[src/rtl/fpga9685_pkg.sv]
// Shared constants and types for the PCA9685-style register front end.
// Address map, MODE1 defaults and the write scheduler state encoding.
package fpga9685_pkg;

    localparam logic [7:0] MODE1         = 8'h00;
    localparam logic [7:0] LED0_ON_L     = 8'h06;
    localparam logic [7:0] LED15_OFF_H   = 8'h45;
    localparam logic [7:0] ALL_LED_ON_L  = 8'hFA;
    localparam logic [7:0] ALL_LED_OFF_H = 8'hFD;
    localparam logic [7:0] PRE_SCALE     = 8'hFE;

    localparam int unsigned SLEEP_BIT    = 4;
    localparam logic [7:0]  MODE1_RESET  = 8'h11;

    typedef enum logic [1:0] {
        ST_IDLE  = 2'd0,
        ST_EMIT  = 2'd1,
        ST_BCAST = 2'd2
    } sched_state_t;

    // Per-channel address of an ALL_LED_* register: each LED owns four bytes.
    function automatic logic [7:0] bcast_addr(input logic [3:0] ch, input logic [1:0] off);
        bcast_addr = LED0_ON_L + {2'b00, ch, 2'b00} + {6'b000000, off};
    endfunction

endpackage

[src/rtl/register_write_scheduler.sv]
// Turns I2C register writes into register-file strobes, expanding ALL_LED_*
// writes into per-channel writes and gating PRE_SCALE on the MODE1 SLEEP bit.
module register_write_scheduler
    import fpga9685_pkg::*;
(
    input  logic       clk_i,
    input  logic       rst_i,
    input  logic [7:0] req_id_i,
    input  logic [7:0] req_value_i,
    input  logic       req_valid_i,
    output logic       req_ready_o,
    output logic [7:0] write_register_id_o,
    output logic [7:0] write_register_value_o,
    output logic       write_enable_o,
    output logic       sleep_o,
    output logic       dropped_o,
    output logic       busy_o
);

    sched_state_t state_q, state_d;
    logic [3:0]   ch_q, ch_d;
    logic [7:0]   bid_q, bid_d;
    logic [7:0]   id_q, id_d;
    logic [7:0]   val_q, val_d;
    logic         we_q, we_d;
    logic         drop_q, drop_d;
    logic [7:0]   mode1_q, mode1_d;

    logic         fwd_s;
    logic         bcast_s;

    always_comb begin
        fwd_s   = (req_id_i <= LED15_OFF_H) || (req_id_i == 8'hFF) ||
                  ((req_id_i == PRE_SCALE) && mode1_q[SLEEP_BIT]);
        bcast_s = (req_id_i >= ALL_LED_ON_L) && (req_id_i <= ALL_LED_OFF_H);
    end

    // Channel 0 is emitted on acceptance; ch_q==0 inside BCAST means the
    // counter wrapped after channel 15 and the original id goes out last.
    always_comb begin
        state_d = state_q;
        ch_d    = ch_q;
        bid_d   = bid_q;
        id_d    = id_q;
        val_d   = val_q;
        we_d    = 1'b0;
        drop_d  = 1'b0;
        mode1_d = mode1_q;
        case (state_q)
            ST_IDLE: begin
                if (req_valid_i) begin
                    if (fwd_s) begin
                        state_d = ST_EMIT;
                        we_d    = 1'b1;
                        id_d    = req_id_i;
                        val_d   = req_value_i;
                        if (req_id_i == MODE1) begin
                            mode1_d = req_value_i;
                        end else begin
                            mode1_d = mode1_q;
                        end
                    end else if (bcast_s) begin
                        state_d = ST_BCAST;
                        we_d    = 1'b1;
                        id_d    = bcast_addr(4'd0, req_id_i[1:0] - 2'd2);
                        val_d   = req_value_i;
                        bid_d   = req_id_i;
                        ch_d    = 4'd1;
                    end else begin
                        drop_d  = 1'b1;
                    end
                end else begin
                    state_d = ST_IDLE;
                end
            end
            ST_BCAST: begin
                we_d = 1'b1;
                if (ch_q == 4'd0) begin
                    id_d    = bid_q;
                    state_d = ST_EMIT;
                end else begin
                    id_d = bcast_addr(ch_q, bid_q[1:0] - 2'd2);
                    ch_d = ch_q + 4'd1;
                end
            end
            ST_EMIT: begin
                state_d = ST_IDLE;
            end
            default: begin
                state_d = ST_IDLE;
            end
        endcase
    end

    always_ff @(posedge clk_i) begin
        if (rst_i) begin
            state_q <= ST_IDLE;
            ch_q    <= 4'd0;
            bid_q   <= 8'h00;
            id_q    <= 8'h00;
            val_q   <= 8'h00;
            we_q    <= 1'b0;
            drop_q  <= 1'b0;
            mode1_q <= MODE1_RESET;
        end else begin
            state_q <= state_d;
            ch_q    <= ch_d;
            bid_q   <= bid_d;
            id_q    <= id_d;
            val_q   <= val_d;
            we_q    <= we_d;
            drop_q  <= drop_d;
            mode1_q <= mode1_d;
        end
    end

    assign req_ready_o            = (state_q == ST_IDLE);
    assign busy_o                 = (state_q != ST_IDLE);
    assign write_register_id_o    = id_q;
    assign write_register_value_o = val_q;
    assign write_enable_o         = we_q;
    assign dropped_o              = drop_q;
    assign sleep_o                = mode1_q[SLEEP_BIT];

endmodule

[config.mk]
export PLATFORM = ihp-sg13g2
export DESIGN_NAME = register_write_scheduler
export DESIGN_NICKNAME = d
export VERILOG_FILES = /design/src/rtl/fpga9685_pkg.sv /design/src/rtl/register_write_scheduler.sv
export SDC_FILE = /design/constraint.sdc
export NUM_CORES = 1
export LEC_CHECK = 0
export BUFFER_PORTS_ARGS = -buffer_cell sg13g2_buf_2
export CELL_PAD_IN_SITES_DETAIL_PLACEMENT = 1
export CELL_PAD_IN_SITES_GLOBAL_PLACEMENT = 1
export CORE_ASPECT_RATIO = 0.5
export CORE_MARGIN = 20
export CORE_UTILIZATION = 27
export CTS_CLUSTER_SIZE = 5
export DETAILED_ROUTE_END_ITERATION = 10
export PLACE_DENSITY_LB_ADDON = 0.1
export SLEW_MARGIN = 40
export SYNTH_ARGS = -nofsm -noshare
export SYNTH_HDL_FRONTEND = slang
export SYNTH_SLANG_ARGS = --single-unit
[constraint.sdc]
create_clock -name clk_i -period 2 [get_ports clk_i]
set_input_delay 0.3 -clock clk_i [delete_from_list [all_inputs] [get_ports clk_i]]
set_output_delay 0.3 -clock clk_i [all_outputs]
set_load 0.02 [all_outputs]
## Word-level counts from Yosys, hierarchy flattened

Cells that the tools add are included.

- Add/subtract/negate cells: 6
- $lt $le $gt $ge: 3
- Eq/ne operators: 10
- Mux-type cells: 22
- Bitwise gates (word level): 3
- Reductions and logical operators: 17

Operators by type and width:

| operator | number |
|---|---|
| $mux W8 | 6 |
| $eq A8 B8 Y1 const B | 2 |
| $mux W4 | 4 |
| $pmux W8 S2 | 1 |
| $add A7 B2 Y8 | 1 |
| $ge A8 B8 Y1 const B | 1 |
| $le A8 B7 Y1 const B | 1 |
| $le A8 B8 Y1 const B | 1 |
| $logic_not A8 Y1 | 1 |
| $mux W2 | 4 |
| $ne A2 B2 Y1 const B | 4 |
| $pmux W4 S2 | 1 |
| $reduce_and A4 Y1 | 2 |
| $add A3 B6 Y7 const A | 1 |
| $reduce_and A3 Y1 | 2 |
| $reduce_bool A2 Y1 | 3 |
| $reduce_and A5 Y1 | 1 |
| $add A3 B2 Y4 const A | 1 |
| $add A4 B1 Y4 const B | 1 |
| $logic_not A4 Y1 | 1 |
| $mux W1 | 4 |
| $ne A4 B2 Y1 const B | 1 |
| $pmux W2 S2 | 1 |
| $reduce_or A4 Y1 | 1 |
| other kinds (10) | 15 |

- Bits in registers: 37
- Output and inout port bits: 21

## Longest topological paths before layout

Gate-level depths: netlist (run 1).

- Word-level depth: 6
- Mapped depth: 7

## Least setup slack after synthesis (run 1)

OpenSTA, ideal clock, no wires.

- Path type: input-to-reg
- Start point: input port req_id_i[3]
- End point: register id_q[2] (netlist: write_register_id_o[2])
- Library setup time: 0.125 ns
- Arrival: 1.127 ns
- Required time: 1.875 ns
- Setup slack: 0.749 ns
- Stages on the path: 6
- Buffers on the path: 0
- Cells stage by stage: nor4_2 a21oi_2 o21ai_1 a21oi_2 or3_1 a21oi_2

- Longest elaborated chain between the ends: 6
- Elaborated cells between the ends (all ways): 14
- Those cells by class: order compare: 3; eq/ne: 3; mux: 3; reduce/logical: 5

RTL lines:

| element | line | text |
|---|---|---|
| start: declaration | register_write_scheduler.sv:8 | `input logic [7:0] req_id_i,` |
| $le A8 B7 Y1 (tied with other cells) | register_write_scheduler.sv:33 | `fwd_s = (req_id_i <= LED15_OFF_H) \|\| (req_id_i == 8'hFF) \|\|` |
| $logic_or A1 B1 Y1 or $logic_and A1 B1 Y1 (tied branches) | register_write_scheduler.sv:33, register_write_scheduler.sv:34 |  |
| $logic_or A1 B1 Y1 | register_write_scheduler.sv:33 |  |
| $mux W8 | register_write_scheduler.sv:52 | `if (fwd_s) begin` |
| $mux W8 | register_write_scheduler.sv:51 | `if (req_valid_i) begin` |
| $pmux W8 S2 | register_write_scheduler.sv:49 | `case (state_q)` |
| end signal: assignment | register_write_scheduler.sv:109 | `id_q <= id_d;` |
| end: declaration | register_write_scheduler.sv:23 | `logic [7:0] id_q, id_d;` |

Parallel ways exist; a longest one is shown, timed or not. The select of a mux whose other input is x is not followed.
A chain may end at the register's enable or synchronous reset.

## Final worst setup path (run 1)

- Start point: input port req_id_i[3]
- End point: register id_q[3] (netlist: write_register_id_o[3])

Same word-level chain as after synthesis.

==> results of run 1 <==
-- stage by stage --
stage | std cells | util [%]
finish | 288 | 36.4
CTS | 288 | 36.4
global route | 288 | 36.4
floorplan | 230 | -
detailed placement | 272 | 34.1
global placement | 272 | 34.1
-- critical path: cells and delay by family --
family	cells	cell delay (ns)
compound gates	4	0.48
buf+inv	2	0.25
simple gates	2	0.43
-- final cells by class --
cell class | instances | area (um2)
fill | 812 | 7020
tie | 33 | 240
timing repair buffer | 53 | 455
multi-input combinational | 144 | 1400
sequential | 33 | 1620
clock buffer | 9 | 212
inverter | 9 | 49.0
clock inverter | 7 | 38.1
-- metal layers --
| metal | wire [um] | part of all wire (%) | up-vias |
|---|---|---|---|
| Metal5 | 0 | 0 | - |
| Metal4 | 3 | 0.042 | 0 |
| Metal3 | 3410 | 48 | 2 |
| Metal2 | 3750 | 52 | 688 |
| Metal1 | - | - | 855 |
-- final timing paths --
kind / depth (start not counted) / from / to / slack (ns)
setup / recovery: 8 / req_id_i[3] / write_register_id_o[3] / 0.58
hold / removal: 2 / rst_i / write_register_value_o[3] / 0.28
setup reg to reg: 6 / state_q[0] / bid_q[2] / 0.65
hold reg to reg: 2 / bid_q[3] / bid_q[3] / 0.29
-- power breakdown --
group,switching (uW),total [uW],internal [uW]
sequential,5.43,920,915
clock,203,544,340
combinational,63.4,102,38.3
-- flip-flops by register name, indices dropped and copies added, names as in the netlist --
| name | cells |
|---|---|
| ch_q | 4 |
| write_register_value_o | 8 |
| bid_q | 8 |
| write_register_id_o | 8 |
| state_q | 2 |
| dropped_o | 1 |
| mode1_q | 1 |
| write_enable_o | 1 |
-- synthesized netlist by cell type --
library cell,number
nand2_1,22
or2_1,4
buf_4,4
a21oi_2,3
nand3b_1,2
buf_1,5
and3_1,2
nor2_1,16
nand3_1,3
and2_1,7
tiehi,1
and4_1,1
nor4_2,1
a22oi_1,3
a21oi_1,23
nor2b_1,11
and4_2,1
dfrbpq_1,33
or3_1,1
nand2_2,2
nand4_1,1
nor4_1,3
a221oi_1,7
inv_1,9
buf_8,1
dlygate4sd2_1,1
mux2_1,5
nand2b_1,3
xor2_1,1
nor3_1,13
o21ai_1,9
-- cell families (layout without fill, tap and decap cells) --
group                  count (synthesis)  count (layout)  share of synthesized area, %
AND/OR/NAND/NOR                       93              93                          25.8
buffers and inverters                 20              78                          5.66
multiplexers                           5               5                          2.83
XOR/XNOR                               1               1                         0.453
other                                  1              33                         0.226
AO/OA/AOI/OAI                         45              45                          14.6
flip-flops                            33              33                          50.4
==> flow_metrics.tcl, run 1 <==
set metrics [dict create \
    layout-drive-gt1-share_pct 19.1 \
    io_pins 40 \
    ys_seq_area_share_pct 50.4 \
    critical_path.max_stage_delay_ns 0.26 \
    drt_pass1_iterations 4 \
    synth_area_per_cell_um2 16.2 \
    clock-skew-final_ns 0.00423 \
    busiest_layer "Metal2" \
    grt_use_metal2_pct 10.3 \
    globalRouteTotalUtil_pct 4.47 \
    relSlewSlack_pct 89.9 \
    min_period_ns 1.42 \
    cts_tree "built" \
    endpoint_kind "register" \
    path_clk_slew_ns 0.03 \
    htreeDepth 3 \
    cts_sinks 33 \
    synth_warnings 1 \
    p_per_area_nw_per_um2 390 \
    ys_seq_elements 33 \
    final_common_cell "buf_2" \
    gr-usage-metal4_pct 0 \
    hold_viol_final 0 \
    drtIter0Drc 62 \
    fin_area_um2 4010 \
    antenna_found_initial 0 \
    crit_path_top_delay_cell "nor4_2" \
    fp.coreArea_um2 11000 \
    gr-usage-metal3_pct 7.76 \
    die-area_um2 22700 \
    num_rows 19 \
    diodes 0 \
    maxSlewViolCount 0 \
    cts_setup_buffers 0 \
    fin_crit_sh_pct 70.9 \
    vias_per_cell 5.36 \
    ys_types 31 \
    start_kind "primary input" \
    setup_slack_ns 0.583 \
    crit_top_cell "a21oi_2" \
    setup_viol 0 \
    place_area_um2 3760 \
    setup_tns_ns 0 \
    power.leakage_uw 0.429 \
    die_h_um 117 \
    post-route-drc-count 0 \
    yosysTopAreaCell "dfrbpq_1" \
    grt_overflow_total 0 \
    path_max_fanout 8 \
    arrival_ns 1.45 \
    worstPathRequired_ns 2.04 \
    maxCapViolCount 0 \
    post_cts_resized 0 \
    critPathKind "in -> reg" \
    portBuffers 39 \
    dp_hpwl_um 5810 \
    hold_class "in -> reg" \
    syn_to_final_growth_pct 25.1 \
    taps 0 \
    root_buffer "buf_8" \
    ir_worst_vdd_uv 4870 \
    final_nets 302 \
    initial_utilization_pct 29.1 \
    synth_area_um2 3210 \
    timing.hold.ws_ns 0.275 \
    cts_inserted_buffers 9 \
    total_power_uw 1570 \
    rsz0062_at_grt "false" \
    wire_per_inst_um 24.9 \
    grt_pass1_vias 1714 \
    netlist_instances 198 \
    worstMarginPinSlew_ns 0.253 \
    path_cells "buf_2, nor4_2, a21oi_2, o21ai_1, a21oi_2, buf_1, nor3_1, a221oi_1" \
    status "complete, no violations" \
    timing.fmax_mhz 706 \
    synth_area_leaders "dfrbpq_1, a21oi_1, nand2_1" \
    die_w_um 194 \
    mostFrequentLayoutCells "buf_2, dfrbpq_1, tiehi" \
    place_congestion 0.453 \
    wl_um 7170 \
    synth_top_area_share_pct 50.4 \
    vias 1545 \
    drv_fanout 0 \
    drtAntennaViolNets 0 \
    clock_path_buffers 2 \
    pre_cts_ws_ns 0.376 \
    insertion_delay_ns 0.17 \
    grt_pass1_wl_um 11300 \
    grt_max_degree 9 \
    cts_hold_buffers 0 \
]
No activity file was read; power rests on OpenSTA's default activity.
==> run 2, diff against run 1 <==
ABC_AREA = 1   (was default)
clock period = 1.42 ns   (was 2 ns; I/O delays follow)
==> flow_metrics.tcl, run 2 <==
set metrics [dict create \
    status "complete, no violations" \
    holdPathEnd "ch_q[1]" \
    wire_per_inst_um 22.6 \
    wl_um 7230 \
    final_common_cell "buf_2" \
    critPathKind "reg -> reg" \
    timing.rr.start "mode1_q[4]" \
    synth_comb_area_leader "simple AND/OR/NAND/NOR gates" \
    post-route-drc-count 0 \
    place_congestion 0.519 \
    num_rows 19 \
    netlist_instances 226 \
    cts_sinks 33 \
    critical_path.max_stage_delay_ns 0.19 \
    power.leakage_uw 0.424 \
    ir_worst_vdd_uv 7370 \
    grt_overflow_total 0 \
    synth_common_cells "nand2_1, dfrbpq_1, nor2_1, inv_1, a21oi_1" \
    die_h_um 118 \
    taps 0 \
    cts_tree "built" \
    path_clk_slew_ns 0.03 \
    grt_pass1_wl_um 11700 \
    total_power_uw 2260 \
    root_buffer "buf_8" \
    hold_viol_final 0 \
    clock_path_buffers 2 \
    ys_seq_elements 33 \
    synth_compound_area_share_pct 8.38 \
    synth_area_um2 3290 \
    synth_area_leaders "dfrbpq_1, nand2_1, nor2_1" \
    ys.flop_type "dfrbpq_1" \
    min_path_cells 2 \
    endpoint_kind "register" \
    vias 1628 \
    die_w_um 196 \
    path_cells "nor2_2, nor2_2, nand2_2, nand3_1, nand2_2, nand3_1, buf_1, nand2_1, nand2_1, nor2_1" \
    portBuffers 39 \
    start_kind "register" \
    min_from "rst_i" \
    worstPathRequired_ns 1.47 \
    vias_per_cell 5.10 \
    antenna_found_initial 0 \
    ff2ff_setup_slack_ns 0.22 \
    globalRouteTotalUtil_pct 4.52 \
    arrival_ns 1.24 \
    hold_class "in -> reg" \
    post_cts_resized 0 \
    layout-drive-gt1-share_pct 25.7 \
    syn_to_final_growth_pct 26.9 \
    min_period_ns 1.20 \
    ys_types 27 \
    final_core_util_pct 37.4 \
    diodes 0 \
    synth_area_per_cell_um2 14.5 \
    drt_pass1_iterations 4 \
    cts_setup_buffers 0 \
    crit_path_top_delay_cell "dfrbpq_1" \
    final_nets 333 \
    ff2ff_path_depth 10 \
    r2r-end "write_register_id_o[1]" \
    grt_max_degree 9 \
    worstMarginPinSlew_ns 0.270 \
    path_max_fanout 8 \
    synthMuxAreaShare_pct 0 \
    die-area_um2 23100 \
    cts_hold_buffers 0 \
    setup_tns_ns 0 \
    io_pins 40 \
    relSlewSlack_pct 89.3 \
    maxCapViolCount 0 \
    yosysTopAreaCell "dfrbpq_1" \
    grt_pass1_vias 1830 \
    maxSlewViolCount 0 \
    drtIter0Drc 85 \
    drv_fanout 0 \
    rsz0062_at_grt "false" \
    dp_hpwl_um 5900 \
    fin_crit_sh_pct 84.3 \
    ys_seq_area_share_pct 49.2 \
    synth.most_common_cell "nand2_1" \
    htreeDepth 3 \
    fp.coreArea_um2 11200 \
    cts_inserted_buffers 9 \
    p_per_area_nw_per_um2 541 \
    timing.fmax_mhz 836 \
    synth_warnings 1 \
    synth_top_area_share_pct 49.2 \
    clock-skew-final_ns 0.00253 \
    yosys.area_share.simple_pct 34.0 \
    drtAntennaViolNets 0 \
    initial_utilization_pct 29.4 \
    insertion_delay_ns 0.17 \
    setup_viol 0 \
    mostFrequentLayoutCells "buf_2, nand2_1, inv_1" \
    synth-xor-area-share_pct 0.883 \
]
-- run 2: layout make-up --
| class | count | area [um2] |
|---|---|---|
| fill | 846 | 7000 |
| sequential | 33 | 1620 |
| multi-input combinational | 155 | 1420 |
| timing repair buffer | 52 | 466 |
| tie | 33 | 240 |
| clock buffer | 9 | 212 |
| inverter | 30 | 178 |
| clock inverter | 7 | 38.1 |
-- run 2: stage by stage --
step / hold slack, ns / std cells / area (um2) / worst slack, ns
2_1_floorplan: 0.275 / 258 / 3520 / 0.328
5_1_grt: 0.209 / 319 / 4170 / 0.0736
4_1_cts: 0.200 / 319 / 4170 / 0.195
6_report: 0.202 / 319 / 4170 / 0.223
3_3_place_gp: 0.295 / 303 / 3920 / 0.143
3_5_place_dp: 0.294 / 303 / 3920 / 0.0852
-- run 2: critical path: cells and delay by family (launching register included) --
| kind | cells | cell delay (ns) |
|---|---|---|
| buffers and inverters | 1 | 0.15 |
| DFF | 1 | 0.19 |
| and+or+nand+nor | 9 | 0.74 |
-- run 2: worst max-delay path by stage --
stage | to | cells past startpoint | start
after global routing | write_register_id_o[7] | 10 | mode1_q[4]
after CTS | write_register_id_o[1] | 10 | mode1_q[4]
final | write_register_id_o[1] | 10 | mode1_q[4]
after floorplan | write_register_value_o[0] | 8 | mode1_q[4]
after detailed placement | write_register_id_o[4] | 10 | req_id_i[1]
after global placement | write_register_id_o[1] | 10 | req_id_i[3]
-- run 2: routing by layer --
metal	wire, um	GRT usage [%]
Metal2	3530	9.95
Metal5	0	0
Metal4	21	0
Metal3	3670	8.30
-- run 2: report_power, final --
group / total [uW] / internal, uW / switching [uW]
combinational: 187 / 72.4 / 115
clock: 761 / 479 / 282
sequential: 1310 / 1300 / 10.6
-- run 2: logic make-up (layout without fill, tap and decap cells) --
kind of cell,after synthesis,in the layout
other,1,33
buffers and inverters,37,98
XOR/XNOR,2,2
flip-flops,33,33
AND/OR/NAND/NOR,124,124
AO/OA/AOI/OAI,29,29
==> run 3, diff against run 2 <==
clock period = 1.1 ns   (was 1.42 ns; I/O delays follow)
==> flow_metrics.tcl, run 3 (synthesis results as in run 2) <==
set metrics [dict create \
    start_kind "register" \
    fp.coreArea_um2 11200 \
    clock_path_buffers 2 \
    die_h_um 118 \
    cts_hold_buffers 0 \
    syn_to_final_growth_pct 35.2 \
    globalRouteTotalUtil_pct 4.68 \
    htreeDepth 3 \
    dpl.cell_count 329 \
    arrival_ns 1.07 \
    portBuffers 39 \
    cts_setup_buffers 0 \
    rsz0062_at_grt "true" \
    root_buffer "buf_8" \
    drv_fanout 0 \
    critPathKind "reg -> reg" \
    post-route-drc-count 0 \
    mostFrequentLayoutCells "buf_2, inv_1, nand2_1, tiehi, dfrbpq_1" \
    grt_max_degree 9 \
    wire_per_inst_um 21.9 \
    die_w_um 196 \
    crit_top_cell "inv_1" \
    ff2ff_setup_slack_ns 0.09 \
    instances_no_fill 345 \
    die-area_um2 23100 \
    grt_pass1_wl_um 12100 \
    taps 0 \
    endpoint_kind "register" \
    setup_viol 0 \
    crit_path_top_delay_cell "nand4_1" \
    wl_um 7550 \
    p_per_area_nw_per_um2 661 \
    timing.rr.start "ch_q[1]" \
    antenna_found_initial 0 \
    clock-skew-final_ns 0.00251 \
    io_pins 40 \
    drtIter0Drc 72 \
    min_from "req_value_i[1]" \
    min_period_ns 1.01 \
    path_cells "inv_1, nand4_1, nand2_1, inv_1, a22oi_1, nand2_2, nor2b_2, nor2_2" \
    ir_worst_vdd_uv 11600 \
    drtAntennaViolNets 0 \
    drt_pass1_iterations 4 \
    holdPathEnd "write_register_value_o[1]" \
    status "complete, no violations" \
    r2r-end "write_register_id_o[3]" \
    total_power_uw 2940 \
    critical_path.max_stage_delay_ns 0.18 \
    post_cts_resized 0 \
    timing.fmax_mhz 993 \
    fillers 848 \
    num_rows 19 \
    fin_crit_sh_pct 91.5 \
    worstMarginPinSlew_ns 0.220 \
    place_congestion 0.515 \
    initial_utilization_pct 29.4 \
    worstPathRequired_ns 1.16 \
    path_clk_slew_ns 0.03 \
    ff2ff_path_depth 8 \
    relSlewSlack_pct 91.2 \
    final_nets 359 \
    power.leakage_uw 0.407 \
    diodes 0 \
    maxSlewViolCount 0 \
    cts_inserted_buffers 9 \
    min_path_cells 3 \
    cts_sinks 33 \
    layout-drive-gt1-share_pct 29.6 \
    maxCapViolCount 0 \
    final_common_cell "buf_2" \
    grt_overflow_total 0 \
    vias_per_cell 4.88 \
    insertion_delay_ns 0.17 \
    timing.hold.ws_ns 0.172 \
    grt_pass1_vias 1907 \
    cts_tree "built" \
    path_max_fanout 4 \
    hold_class "in -> reg" \
    vias 1682 \
    hold_viol_final 0 \
    dp_hpwl_um 6160 \
]
-- run 3: final cells by class --
class                      count  area, um2  area share [%]
inverter                      30        180            4.04
sequential                    33       1620            36.4
timing repair buffer          78        686            15.4
clock buffer                   9        212            4.78
clock inverter                 7       38.1           0.857
multi-input combinational    155       1470            33.1
tie                           33        240            5.39
-- run 3: worst max-delay path by stage --
stage                     start  cells after the start                        end
detailed placement  req_id_i[4]                      9                    ch_q[3]
global route         mode1_q[4]                      9     write_register_id_o[5]
floorplan            mode1_q[4]                      8  write_register_value_o[0]
CTS                  state_q[0]                      9                    ch_q[3]
finish                  ch_q[1]                      8     write_register_id_o[3]
global placement    req_id_i[4]                      9                    ch_q[3]
-- run 3: worst max-delay path: cells and delay by family (launching register included) --
family / cells / cell delay, ns
flops: 1 / 0.17
buf+inv: 2 / 0.18
simple gates: 5 / 0.43
compound gates: 1 / 0.12
-- run 3: power breakdown --
group          switching, uW  internal (uW)
sequential              13.0           1680
clock                    363            618
combinational            157            108
-- run 3: stage by stage --
step                      utilization (%)  setup TNS [ns]  setup WS [ns]  instance area, um2
after floorplan                         -               0        0.00794                3520
after global placement               37.1        -0.00515       -0.00442                4140
after detailed placement             37.1           -1.01         -0.108                4140
after CTS                            39.3               0         0.0109                4390
after global routing                 39.8         -0.0212        -0.0120                4450
final                                39.8               0         0.0930                4450
-- run 3: metal layers --
metal   global-route usage (%)  vias up  wire [um]
Metal5                       0        -          0
Metal3                    8.39       15       3660
Metal4                       0        0         63
Metal2                    10.6      714       3830
Metal1                       -      953          -
